--- src/rtl/uart_tx_engine.sv ---
// uart_tx_engine: serial transmit engine of the UART.
// Accepts bytes over a valid/ready handshake and sends each one as an
// asynchronous frame: start bit, data LSB first, optional parity, and one
// or two stop bits. The baud divisor and frame format are captured when the
// byte is accepted, so CSR writes made during a frame apply from the next frame.
// Build option: define UART_TX_PARITY_EN to compile in the PARITY state and
// the parity generator. Without it, parity_en/parity_odd are ignored.
module uart_tx_engine #(
    parameter int DATA_W = 8,
    parameter int DIV_W  = 16
) (
    input  logic              clk,
    input  logic              rst_n,
    input  logic [DIV_W-1:0]  baud_div,
    input  logic              tx_en,
    input  logic              parity_en,
    input  logic              parity_odd,
    input  logic              stop2,
    input  logic [DATA_W-1:0] tx_data,
    input  logic              tx_valid,
    output logic              tx_ready,
    output logic              tx,
    output logic              busy,
    output logic              free
);

    localparam int IDX_W = (DATA_W > 1) ? $clog2(DATA_W) : 1;
    localparam logic [IDX_W-1:0] LAST_IDX = IDX_W'(DATA_W - 1);

    typedef enum logic [2:0] {
        ST_IDLE   = 3'd0,
        ST_START  = 3'd1,
        ST_DATA   = 3'd2,
        ST_PARITY = 3'd3,
        ST_STOP1  = 3'd4,
        ST_STOP2  = 3'd5
    } state_t;

    state_t             state_r;
    state_t             next_state_s;
    logic [IDX_W-1:0]   bit_idx_r;
    logic [IDX_W-1:0]   next_idx_s;
    logic [DIV_W-1:0]   baud_cnt_r;
    logic [DIV_W-1:0]   next_cnt_s;
    logic [DATA_W-1:0]  data_r;
    logic [DATA_W-1:0]  next_data_s;
    logic [DIV_W-1:0]   div_r;
    logic               stop2_r;
    logic               tx_r;
    logic               next_tx_s;
    logic               busy_r;
    logic               accept_s;
    logic               tick_s;

`ifdef UART_TX_PARITY_EN
    logic               par_en_r;
    logic               par_odd_r;

    // Parity bit over the data word: even parity is the XOR of all bits,
    // odd parity is its complement.
    function automatic logic parity_bit(input logic [DATA_W-1:0] d, input logic odd);
        return (^d) ^ odd;
    endfunction
`else
    // Parity controls have no effect in this build; keep them referenced.
    logic               unused_par_cfg_s;
    assign unused_par_cfg_s = parity_en ^ parity_odd;
`endif

    assign tx_ready = (state_r == ST_IDLE) && tx_en;
    assign free     = tx_ready;
    assign accept_s = tx_valid && tx_ready;
    assign tick_s   = (baud_cnt_r == div_r);
    assign tx       = tx_r;
    assign busy     = busy_r;

    // Next-state and bit-index logic; every transition after IDLE waits for a bit tick.
    always_comb begin
        next_state_s = state_r;
        next_idx_s   = bit_idx_r;
        case (state_r)
            ST_IDLE: begin
                if (accept_s) begin
                    next_state_s = ST_START;
                    next_idx_s   = {IDX_W{1'b0}};
                end else begin
                    next_state_s = ST_IDLE;
                end
            end
            ST_START: begin
                if (tick_s) begin
                    next_state_s = ST_DATA;
                end else begin
                    next_state_s = ST_START;
                end
            end
            ST_DATA: begin
                if (tick_s) begin
                    if (bit_idx_r != LAST_IDX) begin
                        next_idx_s = bit_idx_r + {{(IDX_W-1){1'b0}}, 1'b1};
                    end else begin
`ifdef UART_TX_PARITY_EN
                        next_state_s = par_en_r ? ST_PARITY : ST_STOP1;
`else
                        next_state_s = ST_STOP1;
`endif
                    end
                end else begin
                    next_state_s = ST_DATA;
                end
            end
`ifdef UART_TX_PARITY_EN
            ST_PARITY: begin
                if (tick_s) begin
                    next_state_s = ST_STOP1;
                end else begin
                    next_state_s = ST_PARITY;
                end
            end
`endif
            ST_STOP1: begin
                if (tick_s) begin
                    next_state_s = stop2_r ? ST_STOP2 : ST_IDLE;
                end else begin
                    next_state_s = ST_STOP1;
                end
            end
            ST_STOP2: begin
                if (tick_s) begin
                    next_state_s = ST_IDLE;
                end else begin
                    next_state_s = ST_STOP2;
                end
            end
            default: begin
                next_state_s = ST_IDLE;
                next_idx_s   = {IDX_W{1'b0}};
            end
        endcase
    end

    // Baud counter and data word next values; the counter idles at zero and wraps on each tick.
    always_comb begin
        next_cnt_s  = baud_cnt_r;
        next_data_s = data_r;
        if ((state_r == ST_IDLE) || tick_s) begin
            next_cnt_s = {DIV_W{1'b0}};
        end else begin
            next_cnt_s = baud_cnt_r + {{(DIV_W-1){1'b0}}, 1'b1};
        end
        if (accept_s) begin
            next_data_s = tx_data;
        end else begin
            next_data_s = data_r;
        end
    end

    // Line value for the state being entered, so tx is registered yet aligned with the state.
    always_comb begin
        next_tx_s = 1'b1;
        case (next_state_s)
            ST_IDLE:   next_tx_s = 1'b1;
            ST_START:  next_tx_s = 1'b0;
            ST_DATA:   next_tx_s = next_data_s[next_idx_s];
`ifdef UART_TX_PARITY_EN
            ST_PARITY: next_tx_s = parity_bit(data_r, par_odd_r);
`endif
            ST_STOP1:  next_tx_s = 1'b1;
            ST_STOP2:  next_tx_s = 1'b1;
            default:   next_tx_s = 1'b1;
        endcase
    end

    // Frame state, counters, data word and registered line/busy outputs.
    always_ff @(posedge clk or negedge rst_n) begin
        if (!rst_n) begin
            state_r    <= ST_IDLE;
            bit_idx_r  <= {IDX_W{1'b0}};
            baud_cnt_r <= {DIV_W{1'b0}};
            data_r     <= {DATA_W{1'b0}};
            tx_r       <= 1'b1;
            busy_r     <= 1'b0;
        end else begin
            state_r    <= next_state_s;
            bit_idx_r  <= next_idx_s;
            baud_cnt_r <= next_cnt_s;
            data_r     <= next_data_s;
            tx_r       <= next_tx_s;
            busy_r     <= (next_state_s != ST_IDLE);
        end
    end

    // Per-frame snapshot of the CSR fields, taken on the accepting edge.
    always_ff @(posedge clk or negedge rst_n) begin
        if (!rst_n) begin
            div_r     <= {DIV_W{1'b0}};
            stop2_r   <= 1'b0;
`ifdef UART_TX_PARITY_EN
            par_en_r  <= 1'b0;
            par_odd_r <= 1'b0;
`endif
        end else if (accept_s) begin
            div_r     <= baud_div;
            stop2_r   <= stop2;
`ifdef UART_TX_PARITY_EN
            par_en_r  <= parity_en;
            par_odd_r <= parity_odd;
`endif
        end
    end

endmodule

--- config.mk ---
export PLATFORM = asap7
export DESIGN_NAME = uart_tx_engine
export DESIGN_NICKNAME = d
export VERILOG_FILES = /design/src/rtl/uart_tx_engine.sv
export SDC_FILE = /design/constraint.sdc
export NUM_CORES = 1
export LEC_CHECK = 0
export ABC_AREA = 1
export BUFFER_PORTS_ARGS = -buffer_cell BUFx3_ASAP7_75t_R
export CORE_UTILIZATION = 48
export CORNER = TC
export DETAILED_ROUTE_END_ITERATION = 10
export PLACE_DENSITY = 0.72
export SLEW_MARGIN = 10
export SYNTH_ARGS = -nofsm -noshare
export SYNTH_HDL_FRONTEND = slang
export SYNTH_SLANG_ARGS = --single-unit
--- constraint.sdc ---
# times in ps, capacitances in fF
create_clock -name clk -period 694 [get_ports clk]
set_input_delay 34.7 -clock clk [delete_from_list [all_inputs] [get_ports clk]]
set_output_delay 34.7 -clock clk [all_outputs]
set_load 5 [all_outputs]
Word-level counts from Yosys, hierarchy flattened:

Cells that the tools add are included.

* output and inout port bits: 4
* flip-flop bits (word level): 49

* multiplexer cells: 17
* $add $sub $neg: 2
* reduce and logical (&&, ||, !) cells: 6
* magnitude comparators: 1
* equal/unequal tests: 8

Operators with widths (number)
* 3-bit 2-to-1 mux: 8
* 16-bit by 1-bit adder with 16-bit output, second input constant: 1
* 16-bit equality test: 1
* 16-bit 2-to-1 mux: 1
* 3-bit case mux with 5 select lines: 1
* 3-bit case mux with 3 select lines: 1
* 8-bit 2-to-1 mux: 1
* 3-bit by 1-bit equality test with 1-bit output, second input constant: 2
* 3-bit by 2-bit equality test with 1-bit output, second input constant: 2
* 3-bit equality test, second input constant: 2
* 3-bit by 4-bit < comparator with 1-bit output, second input constant: 1
* 3-bit by 1-bit adder with 3-bit output, second input constant: 1
* 1-bit binary-select mux with 3-bit select: 1
* 3-bit logical NOT: 1
* 3-bit != test, second input constant: 1
* 3-bit nonzero test: 1
* 3-bit OR reduction: 1
* 1-bit logical AND: 2
* 1-bit 2-to-1 mux: 2
* 2-bit 2-to-1 mux: 1
* 1-bit case mux with 2 select lines: 1
* 1-bit logical OR: 1

Depth between registers and ports, before layout:

Gate-level depths: netlist (run 1).

* depth in word-level cells: 8
* mapped depth: 13

Worst setup path before layout (run 1):

No wires, ideal clock.

* path type: register to register
* from: register baud_cnt_r[0]
* to: register baud_cnt_r[13]
* data required time: 673.2 ps
* arrival time: 313.8 ps
* cell stages (with the launch flop): 11
* path slack: 359.4 ps
* buffers on the path: 0
* cells stage by stage: DFFASRHQNx1 -> NOR2x1 -> AND3x1 -> AND3x1 -> AND3x4 -> AND2x4 -> NAND2x1 -> NOR2x1 -> NAND2x1 -> NAND2x1 -> AND3x1

* longest elaborated chain between the ends: 3
* elaborated cells between the ends (all ways): 4
* those cells by class: 1 x add/sub; 1 x eq/ne; 1 x mux; 1 x reduce/logical

RTL lines
* from (decl): RTL line 43 `logic [DIV_W-1:0] baud_cnt_r;`
* from (signal assigned): RTL line 179 `baud_cnt_r <= {DIV_W{1'b0}};`
* from (signal assigned): RTL line 186 `baud_cnt_r <= next_cnt_s;`
* branches (longest 2 deep; another with 16-bit by 1-bit adder with 16-bit output)
* 16-bit 2-to-1 mux (*): RTL line 146 `if ((state_r == ST_IDLE) || tick_s) begin`
* net next_cnt_s[13]: RTL line 44 `logic [DIV_W-1:0] next_cnt_s;`

Mark *: on every way through the listed nets, which the timed path passes.
A chain may end at the register's enable or synchronous reset.

Worst setup path in the final report (run 1):

* from: register state_r[2]
* to: register tx_r, in the netlist tx

* longest elaborated chain between the ends: 8
* elaborated cells between the ends (all ways): 20
* those cells by class: 6 x eq/ne; 10 x mux; 4 x reduce/logical

RTL lines
* from (decl): RTL line 39 `state_t state_r;`
* from (signal assigned): RTL line 184 `state_r <= next_state_s;`
* 3-bit logical NOT: RTL line 70, 81
* 1-bit logical AND: RTL line 70 `assign tx_ready = (state_r == ST_IDLE) && tx_en;`
* 1-bit logical AND: RTL line 72 `assign accept_s = tx_valid && tx_ready;`
* 3-bit 2-to-1 mux: RTL line 83 `if (accept_s) begin`
* 3-bit case mux with 3 select lines (*): RTL line 81 `case (state_r)`
* net next_idx_s[0]: RTL line 42 `logic [IDX_W-1:0] next_idx_s;`
* 1-bit binary-select mux with 3-bit select (*): RTL line 164 `ST_DATA: next_tx_s = next_data_s[next_idx_s];`
* 1-bit 2-to-1 mux (not written as such) (*): RTL line 164
* 1-bit case mux with 2 select lines (*): RTL line 161 `case (next_state_s)`
* net next_tx_s: RTL line 50 `logic next_tx_s;`
* to (signal assigned): RTL line 188 `tx_r <= next_tx_s;`
* to (decl): RTL line 49 `logic tx_r;`

The timed path passes the listed nets; every way through them passes the cells marked *. The select of a mux whose other input is x is not followed.

==> results of run 1 <==
## metal layers
| layer | vias to the layer above | track usage, % | routed length (µm) |
|---|---|---|---|
| M1 | 1124 | - | - |
| M2 | 1486 | 12.43 | 230 |
| M3 | 85 | 13.49 | 336 |
| M4 | 26 | 1.685 | 40 |
| M5 | 0 | 2.265 | 27 |
| M6 | 0 | 0 | 0 |
| M7 | - | 0 | 0 |
## logic make-up after synthesis
| logic type | Yosys count |
|---|---|
| xor+xnor | 32 |
| compound gates | 59 |
| flops | 49 |
| other cells | 1 |
| buf+inv | 53 |
| simple gates | 125 |
## power breakdown
part,switching [mW],internal (mW),total [mW]
Combinational,0.0864,0.101,0.187
Clock,0.0266,0.0146,0.0413
Sequential,0.0307,0.110,0.141
## state kept, by name, indices dropped and copies added, names as in the netlist
name and cells:
tx 1, bit_idx_r 3, div_r 16, busy 1, stop2_r 1, baud_cnt_r 16, state_r 3, data_r 8
## cells in the final DEF (no fill, tap or decap), drive strengths merged
master	netlist	layout
NAND2	38	38
AOI21	11	11
NAND3	6	6
INV	42	44
OR3	2	2
NOR3	2	2
AND2	8	8
DFFASRHQN	49	49
TIEHI	1	49
AO21	31	31
XOR2	17	17
BUF	11	60
OAI21	8	8
NOR2	50	50
AND3	19	19
XNOR2	15	15
OA21	9	9
## worst max-delay path, delay by kind of cell, from the launching register on
family | cells | cell delay [ps]
AOI/OAI and AO/OA | 3 | 41
buffers and inverters | 2 | 95
and+or+nand+nor | 6 | 183
DFF | 1 | 80
## worst max-delay path by stage
| stage | slack, ps | startpoint | end |
|---|---|---|---|
| after CTS | 286 | state_r[0]$_DFF_PN0_ | tx$_DFF_PN1_ |
| after global placement | 293 | state_r[2]$_DFF_PN0_ | tx$_DFF_PN1_ |
| after global routing | 274 | state_r[0]$_DFF_PN0_ | tx$_DFF_PN1_ |
| final | 289 | state_r[2]$_DFF_PN0_ | tx$_DFF_PN1_ |
| after floorplan | 359 | baud_cnt_r[0]$_DFF_PN0_ | baud_cnt_r[13]$_DFF_PN0_ |
| after detailed placement | 294 | state_r[0]$_DFF_PN0_ | tx$_DFF_PN1_ |
## repair_timing
| item | CTS | global route |
|---|---|---|
| resized for setup | 0 | 0 |
| hold endpoints to repair | 68 | 0 |
| setup endpoints to repair | 0 | 0 |
| hold buffers | 21 | 0 |
## cells in the mapped netlist (all sizes together)
master | count | area [µm²]
NOR2 | 50 | 4.607
DFFASRHQN | 49 | 18.57
INV | 42 | 1.895
NAND2 | 38 | 3.674
AO21 | 31 | 2.712
AND3 | 19 | 1.779
XOR2 | 17 | 2.843
XNOR2 | 15 | 2.406
AOI21 | 11 | 1.283
BUF | 11 | 0.9040
OA21 | 9 | 0.9185
AND2 | 8 | 0.7582
OAI21 | 8 | 0.9331
NAND3 | 6 | 0.9623
NOR3 | 2 | 0.3208
OR3 | 2 | 0.1750
TIEHI | 1 | 0.04374
## area by class of cell
| cell class | count | area, µm² | area share (%) |
|---|---|---|---|
| Timing Repair Buffer | 54 | 4.418 | 8.310 |
| Clock buffer | 6 | 0.5686 | 1.070 |
| Inverter | 42 | 1.895 | 3.566 |
| Clock inverter | 2 | 0.1458 | 0.2743 |
| Multi-Input combinational cell | 216 | 23.37 | 43.97 |
| Tap cell | 70 | 2.041 | 3.840 |
| Tie cell | 49 | 2.143 | 4.032 |
| Sequential cell | 49 | 18.57 | 34.94 |
==> reports/metrics.yaml, run 1 <==
cells_and_area:
  final_util_pct: 58.52
  nFillCells: 486
  nNetsFinal: 448
  finish.instance_area_um2: 53.16
  antenna_cells: 0
  areaGrowthSynthToFinish_pct: 18.68
  drive_gt1_share_pct: 28.23
  fin_cells: 488
sta:
  worstMarginPinSlew_ps: 164.2
  slew_headroom_pct: 48.70
  setup_viol: 0
  min_period_ps: 405.1
  final_max_slew_viol_count: 0
  finalHoldViolations: 0
  rsz0062_at_grt: "no"
  whs_ps: 3.438
  fin_crit_sh_pct: 58.37
  setup_ws_ps: 288.9
  setup-tns-final_ps: 0
  fmax_ghz: 2.469
  skew_ps: 7.014
routing:
  ant_nets: 0
  avgViaCountPerCell: 5.576
  drt_iter0_markers: 24
  drtPass1Iterations: 3
  vias: 2721
  wl_um: 635
  drc: 0
  wl_per_cell_um: 1.301
worst_setup_path:
  r2r_start: "state_r[2]$_DFF_PN0_"
  crit_slowest_cell: "DFFASRHQNx1"
  start_kind: "register"
  timing.rr.end: "tx$_DFF_PN1_"
  crit_path_end_kind: "register"
  worstSetupPathType: "register to register"
  cpPeakStageDelay_ps: 80
  worstPathArrival_ps: 461
  rrSetupSlack_ps: 289
  rr_worst_depth: 11
  crit_fanout: 52
  path_cells: "AND3x1, AND3x1, BUFx3, NOR2x1, AND2x2, INVx2, NAND2x2, NAND2x1, AOI21x1, OAI21x1, AOI21x1"
  worstPathRequired_ps: 750
global_route:
  grtUsageTotal_pct: 6.149
  grt_max_degree: 53
  grt_overflow: 0
  grt_pass1_vias: 2733
  grt_pass1_wl_mm: 1.104
floorplanning:
  start_util_pct: 49.31
  die_w_um: 11.66
  io_pins: 35
  core_area_um2: 90.83
  num_rows: 35
  die_area_um2: 135.9
  die_h_um: 11.66
yosys:
  ys_seq_area_share_pct: 41.47
  synth_xor_area_share_pct: 11.72
  syn_inst: 319
  synth_fa_ha_area_share_pct: 0
  ys_warn_count: 1
  yosys.area_share.simple_pct: 27.41
  synth_area_per_cell_um2: 0.1404
  synth_cell_types: 25
  ys_ff_latch: 49
  synth_compound_area_share_pct: 13.05
  synth_comb_area_leader: "simple AND/OR/NAND/NOR gates"
  syn-cell-area_um2: 44.79
cts:
  clkLatencyLatePin_ps: 58
  postCtsSetupRepairBufs: 0
  cts_root_buf: "BUFx2"
  cts_tree: "done"
  cts_max_level: 2
  clkSlewWorstSetupHoldPaths_ps: 46
  cts_buffers: 5
  cts_buffer_depth: 2
  cts.sinks: 49
power_and_ir_drop:
  power_per_cell_area_mw_per_mm2: 6954
  vdd_drop_max_mv: 1.824
  p_leak_nw: 35.31
  total_power_uw: 369.7
hold_path:
  whs_endpoint: "div_r[10]$_DFFE_PN0P_"
  hold_path.class: "input pin to register"
  worstHoldStart: "baud_div[10]"
  hold_depth: 3
placement:
  port_buffers: 32
  pre_cts_slack_ps: 293.8
  gp_congestion: 0.5164
  placed_area_um2: 50.91
  dpl.hpwl_um: 490.4
  dpl.cell_count: 459
run_status:
  status: "finished, final reports clean"
job:
  drv_cap: 0
No activity file was read; power rests on OpenSTA's default activity.
==> run 2: changes to the inputs <==
--- a/config.mk
+++ b/config.mk
@@ -10,7 +10,7 @@
 export CORE_UTILIZATION = 48
 export CORNER = TC
 export DETAILED_ROUTE_END_ITERATION = 10
-export PLACE_DENSITY = 0.72
+export PLACE_DENSITY = 0.74
 export SLEW_MARGIN = 10
 export SYNTH_ARGS = -nofsm -noshare
 export SYNTH_HDL_FRONTEND = slang
==> constraint.sdc (replaced) <==
# times in ps, capacitances in fF
create_clock -name clk -period 342 [get_ports clk]
set_input_delay 17.1 -clock clk [delete_from_list [all_inputs] [get_ports clk]]
set_output_delay 17.1 -clock clk [all_outputs]
set_load 5 [all_outputs]
==> reports/metrics.yaml, run 2 (same netlist as run 1, synthesis figures left out) <==
placement:
  dpl.hpwl_um: 505.4
  gp_congestion: 0.5038
  dpl.cell_count: 468
  port_buffers: 32
cells_and_area:
  areaGrowthSynthToFinish_pct: 29.52
  nNetsFinal: 501
  fin_cells: 540
  layout_common_cells: "56 x BUFx2, 55 x BUFx3, 49 x DFFASRHQNx1, 49 x TIEHIx1, 46 x NOR2x1"
  final_common_cell: "BUFx2"
  reg_top3: "baud_cnt_r (16), div_r (16), data_r (8)"
  antenna_cells: 0
  drive_gt1_share_pct: 37.66
worst_setup_path:
  crit_start: "baud_cnt_r[0]$_DFF_PN0_"
  crit_fanout: 5
  worstPathArrival_ps: 370
  crit_path_end_kind: "register"
  path_cells: "NOR2x1, AND3x1, AND3x4, AND3x4, AND2x4, NAND2x2, NOR2x1, BUFx3, NAND3x2, OAI21x1, AOI21x1"
  r2r_start: "baud_cnt_r[0]$_DFF_PN0_"
  crit_slowest_cell: "DFFASRHQNx1"
  start_kind: "register"
  cpPeakStageDelay_ps: 87
  worstPathRequired_ps: 379
  worstSetupPathType: "register to register"
floorplanning:
  start_util_pct: 49.31
  die_w_um: 11.66
  die_h_um: 11.66
  core_area_um2: 90.83
  io_pins: 35
  die_area_um2: 135.9
  num_rows: 35
routing:
  drt_iter0_markers: 44
  avgViaCountPerCell: 5.507
  ant_nets: 0
  wl_per_cell_um: 1.313
  drtPass1Iterations: 3
  drc: 0
  wl_um: 709
  vias: 2974
power_and_ir_drop:
  intPower_uw: 466.4
  p_seq_share_pct: 37.4
  vdd_drop_max_mv: 3.837
  power.share.clock_pct: 10.3
  switchingPower_uw: 296.2
  swShare_pct: 38.84
  power_per_cell_area_mw_per_mm2: 13150
  p_leak_nw: 42.91
  combPwrFrac_pct: 52.3
run_status:
  status: "finished, final reports clean"
cts:
  cts_tree: "done"
  cts.sinks: 49
  cts_buffer_depth: 2
  cts_root_buf: "BUFx2"
  cts_max_level: 2
  clkLatencyLatePin_ps: 56
  clkSlewWorstSetupHoldPaths_ps: 41
  cts_buffers: 5
sta:
  fin_crit_sh_pct: 97.42
  final_max_slew_viol_count: 0
  slew_headroom_pct: 35.10
  fmax_ghz: 3.001
  finalHoldViolations: 0
  whs_ps: 5.944
  min_period_ps: 333.2
  setup_viol: 0
  skew_ps: 5.849
  worstMarginPinSlew_ps: 207.7
global_route:
  grt_overflow: 0
  grt_pass1_wl_mm: 1.183
  grt_max_degree: 49
  grtUsageTotal_pct: 6.556
  grt_pass1_vias: 2806
hold_path:
  hold_path.class: "input pin to register"
  worstHoldStart: "baud_div[15]"
job:
  drv_cap: 0
-- run 2: changes by cell type in the layout (fill, tap and decap cells not counted), sizes merged --
cell	delta
BUF	+54
INV	-2
-- run 2: repair_timing --
| action | CTS | global route |
|---|---|---|
| setup endpoints to repair | 1 | 5 |
| hold buffers | 50 | 0 |
| pin swaps | 1 | 11 |
| endpoints found under the hold margin | 73 | 0 |
| resized for setup | 1 | 7 |
| setup buffers | 1 | 15 |
-- run 2: cell type report --
type	count	area (µm²)
sequential	49	18.57
tap	70	2.041
clock buffer	7	0.6124
fill	471	32.82
multi-input combinational	216	24.00
tie	49	2.143
timing repair buffer	107	8.748
inverter	42	1.895
-- run 2: per-layer routing --
metal	routed length, µm	track usage, %
M3	373	14.17
M4	48	1.478
M5	28	2.265
M7	0	0
M6	0	0
M2	258	13.95
-- run 2: worst paths after layout --
check / to / slack (ps) / depth (start not counted)
max in group asynchronous: data_r[7]$_DFF_PN0_ / 235 / 5
max: baud_cnt_r[15]$_DFF_PN0_ / 9 / 11
min reg2reg: data_r[3]$_DFF_PN0_ / 66 / 2
max reg2reg: baud_cnt_r[15]$_DFF_PN0_ / 9 / 11
min: div_r[15]$_DFFE_PN0P_ / 6 / 4
min in group asynchronous: tx$_DFF_PN1_ / 10 / 5
-- run 2: power by group through the flow --
stage | combinational, mW | sequential, mW | clock (mW)
2_1_floorplan | 0.349 | 0.285 | 0
3_3_place_gp | 0.380 | 0.290 | 0
3_5_place_dp | 0.384 | 0.292 | 0
4_1_cts | 0.394 | 0.286 | 0.0802
5_1_grt | 0.418 | 0.290 | 0.0838
6_report | 0.399 | 0.285 | 0.0784
-- run 2: critical path: cells and delay by family, from the launching register on --
| kind | cells | cell delay [ps] |
|---|---|---|
| simple gates | 8 | 178 |
| flops | 1 | 87 |
| compound gates | 2 | 24 |
| buf+inv | 1 | 24 |
-- run 2: per-stage QoR --
stage / setup WS (ps) / setup TNS [ps] / util (%) / power (mW) / cell area (µm²)
floorplan: 7.377 / 0 / - / 0.6343 / 46.89
global placement: 7.394 / 0 / 56.98 / 0.6702 / 51.76
detailed placement: 0.5297 / 0 / 56.98 / 0.6753 / 51.76
CTS: 3.022 / 0 / 61.78 / 0.7608 / 56.12
global route: -1.708 / -2.943 / 63.87 / 0.7922 / 58.01
finish: 8.809 / 0 / 63.87 / 0.7627 / 58.01
==> run 3: changes to the inputs <==
--- a/config.mk
+++ b/config.mk
@@ -7,10 +7,12 @@
 export LEC_CHECK = 0
 export ABC_AREA = 1
 export BUFFER_PORTS_ARGS = -buffer_cell BUFx3_ASAP7_75t_R
-export CORE_UTILIZATION = 48
+export CELL_PAD_IN_SITES_DETAIL_PLACEMENT = 0
+export CELL_PAD_IN_SITES_GLOBAL_PLACEMENT = 1
+export CORE_UTILIZATION = 43
 export CORNER = TC
 export DETAILED_ROUTE_END_ITERATION = 10
-export PLACE_DENSITY = 0.74
+export PLACE_DENSITY = 0.81
 export SLEW_MARGIN = 10
 export SYNTH_ARGS = -nofsm -noshare
 export SYNTH_HDL_FRONTEND = slang
==> reports/metrics.yaml, run 3 (same netlist as run 1, synthesis figures left out) <==
placement:
  dpl.hpwl_um: 497.7
  pre_cts_slack_ps: 2.521
  gp_congestion: 0.5123
  port_buffers: 32
worst_setup_path:
  path_buf_inv: 0
  worstSetupPathType: "register to register"
  start_kind: "register"
  cpLargestDelayFamily: "simple AND/OR/NAND/NOR gates"
  worstPathArrival_ps: 369
  crit_slowest_cell: "DFFASRHQNx1"
  crit_top_cell: "AOI21x1"
  crit_path_end_kind: "register"
  path_cells: "XOR2x2, NOR2x1, NAND2x2, NOR2x2, AOI21x1, OAI21x1, NAND2x2, NOR2x1, OAI21x1, AOI21x1, AOI21x1"
  crit_fanout: 5
  worstPathRequired_ps: 381
  cpPeakStageDelay_ps: 81
global_route:
  grt_pass1_vias: 2939
  grt_max_degree: 49
  grt_pass1_wl_mm: 1.232
  grtUsageTotal_pct: 6.224
  grt_overflow: 0
routing:
  ant_nets: 0
  avgViaCountPerCell: 5.385
  wl_per_cell_um: 1.281
  wl_um: 698
  drt_iter0_markers: 41
  vias: 2935
  drc: 0
  drtPass1Iterations: 2
hold_path:
  hold_path.class: "input pin to register"
power_and_ir_drop:
  p_seq_share_pct: 37.1
  total_power_uw: 767.9
  intPower_uw: 473.4
  vdd_drop_max_mv: 5.094
  switchingPower_uw: 294.5
  swShare_pct: 38.34
  p_leak_nw: 41.34
  power_per_cell_area_mw_per_mm2: 13320
  power.share.clock_pct: 10.2
  combPwrFrac_pct: 52.7
floorplanning:
  die_w_um: 12.21
  num_rows: 37
  core_area_um2: 101.4
  io_pins: 35
  die_area_um2: 149.0
  start_util_pct: 44.16
  die_h_um: 12.21
cts:
  cts_max_level: 2
  cts_root_buf: "BUFx2"
  clkSlewWorstSetupHoldPaths_ps: 43
  cts.sinks: 49
  cts_tree: "done"
  clkLatencyLatePin_ps: 57
  cts_buffer_depth: 2
  cts_buffers: 5
sta:
  final_max_slew_viol_count: 0
  setup_viol: 0
  skew_ps: 6.404
  finalHoldViolations: 0
  fmax_ghz: 3.030
  setup_ws_ps: 11.95
  fin_crit_sh_pct: 96.51
  rsz0062_at_grt: "yes"
  min_period_ps: 330.1
  worstMarginPinSlew_ps: 216.9
  slew_headroom_pct: 32.22
cells_and_area:
  drive_gt1_share_pct: 36.94
  layout_common_cells: "62 x BUFx2, 51 x BUFx3, 49 x DFFASRHQNx1, 49 x TIEHIx1, 46 x NOR2x1"
  areaGrowthSynthToFinish_pct: 28.71
  nNetsFinal: 502
  final_common_cell: "BUFx2"
  antenna_cells: 0
  reg_top3: "baud_cnt_r (16), div_r (16), data_r (8)"
job:
  drv_cap: 0
run_status:
  status: "finished, final reports clean"
[run 3: final cells by class]
type / count / area (µm²)
clock buffer: 7 / 0.6124
fill: 549 / 43.77
inverter: 42 / 1.895
multi-input combinational: 216 / 23.58
sequential: 49 / 18.57
tap: 74 / 2.158
tie: 49 / 2.143
timing repair buffer: 108 / 8.690
[run 3: timing repair]
| action | in CTS | in global routing |
|---|---|---|
| pin swaps | 0 | 7 |
| hold endpoints to repair | 73 | 6 |
| endpoints found under the setup margin | 1 | 3 |
| setup buffers | 1 | 10 |
| gates resized for setup | 0 | 3 |
| hold buffers | 50 | 6 |
[run 3: tightest hold or removal path, cell delays in order]
cell,delay (ps)
BUFx2,15
BUFx3,16
BUFx2,17
AO21x1,20
[run 3: power groups by stage]
stage | Clock [mW] | Combinational [mW] | Sequential (mW)
after floorplan | 0 | 0.349 | 0.285
after global placement | 0 | 0.379 | 0.291
after detailed placement | 0 | 0.381 | 0.292
after CTS | 0.0811 | 0.395 | 0.286
after global routing | 0.0848 | 0.425 | 0.291
final | 0.0781 | 0.405 | 0.285
[run 3: path summary, 6_finish.rpt]
check / slack [ps] / cells after the start / to / start
min in group asynchronous: 8 / 5 / tx$_DFF_PN1_ / rst_n
max in group asynchronous: 233 / 5 / data_r[6]$_DFF_PN0_ / rst_n
max reg2reg: 12 / 11 / tx$_DFF_PN1_ / baud_cnt_r[2]$_DFF_PN0_
max: 12 / 11 / tx$_DFF_PN1_ / baud_cnt_r[2]$_DFF_PN0_
min reg2reg: 66 / 2 / data_r[3]$_DFF_PN0_ / data_r[3]$_DFF_PN0_
min: 5 / 4 / div_r[12]$_DFFE_PN0P_ / baud_div[12]
[run 3: layer usage]
metal	part of all wire, %	wire, µm	global-route usage (%)
M2	40	276	13.34
M7	0	0	0
M4	5.3	37	1.470
M3	51	353	13.12
M6	0	0	0
M5	4.3	30	2.432
[run 3: per-stage QoR]
step	util, %	std cells	hold WS, ps	TNS [ps]	area (µm²)
floorplan	-	367	-9.568	0	46.89
global placement	51.06	471	40.25	0	51.79
detailed placement	51.06	471	40.48	0	51.79
CTS	55.35	529	0.5784	0	56.13
global route	56.84	545	0.2734	-2.517	57.65
finish	56.84	545	4.669	0	57.65
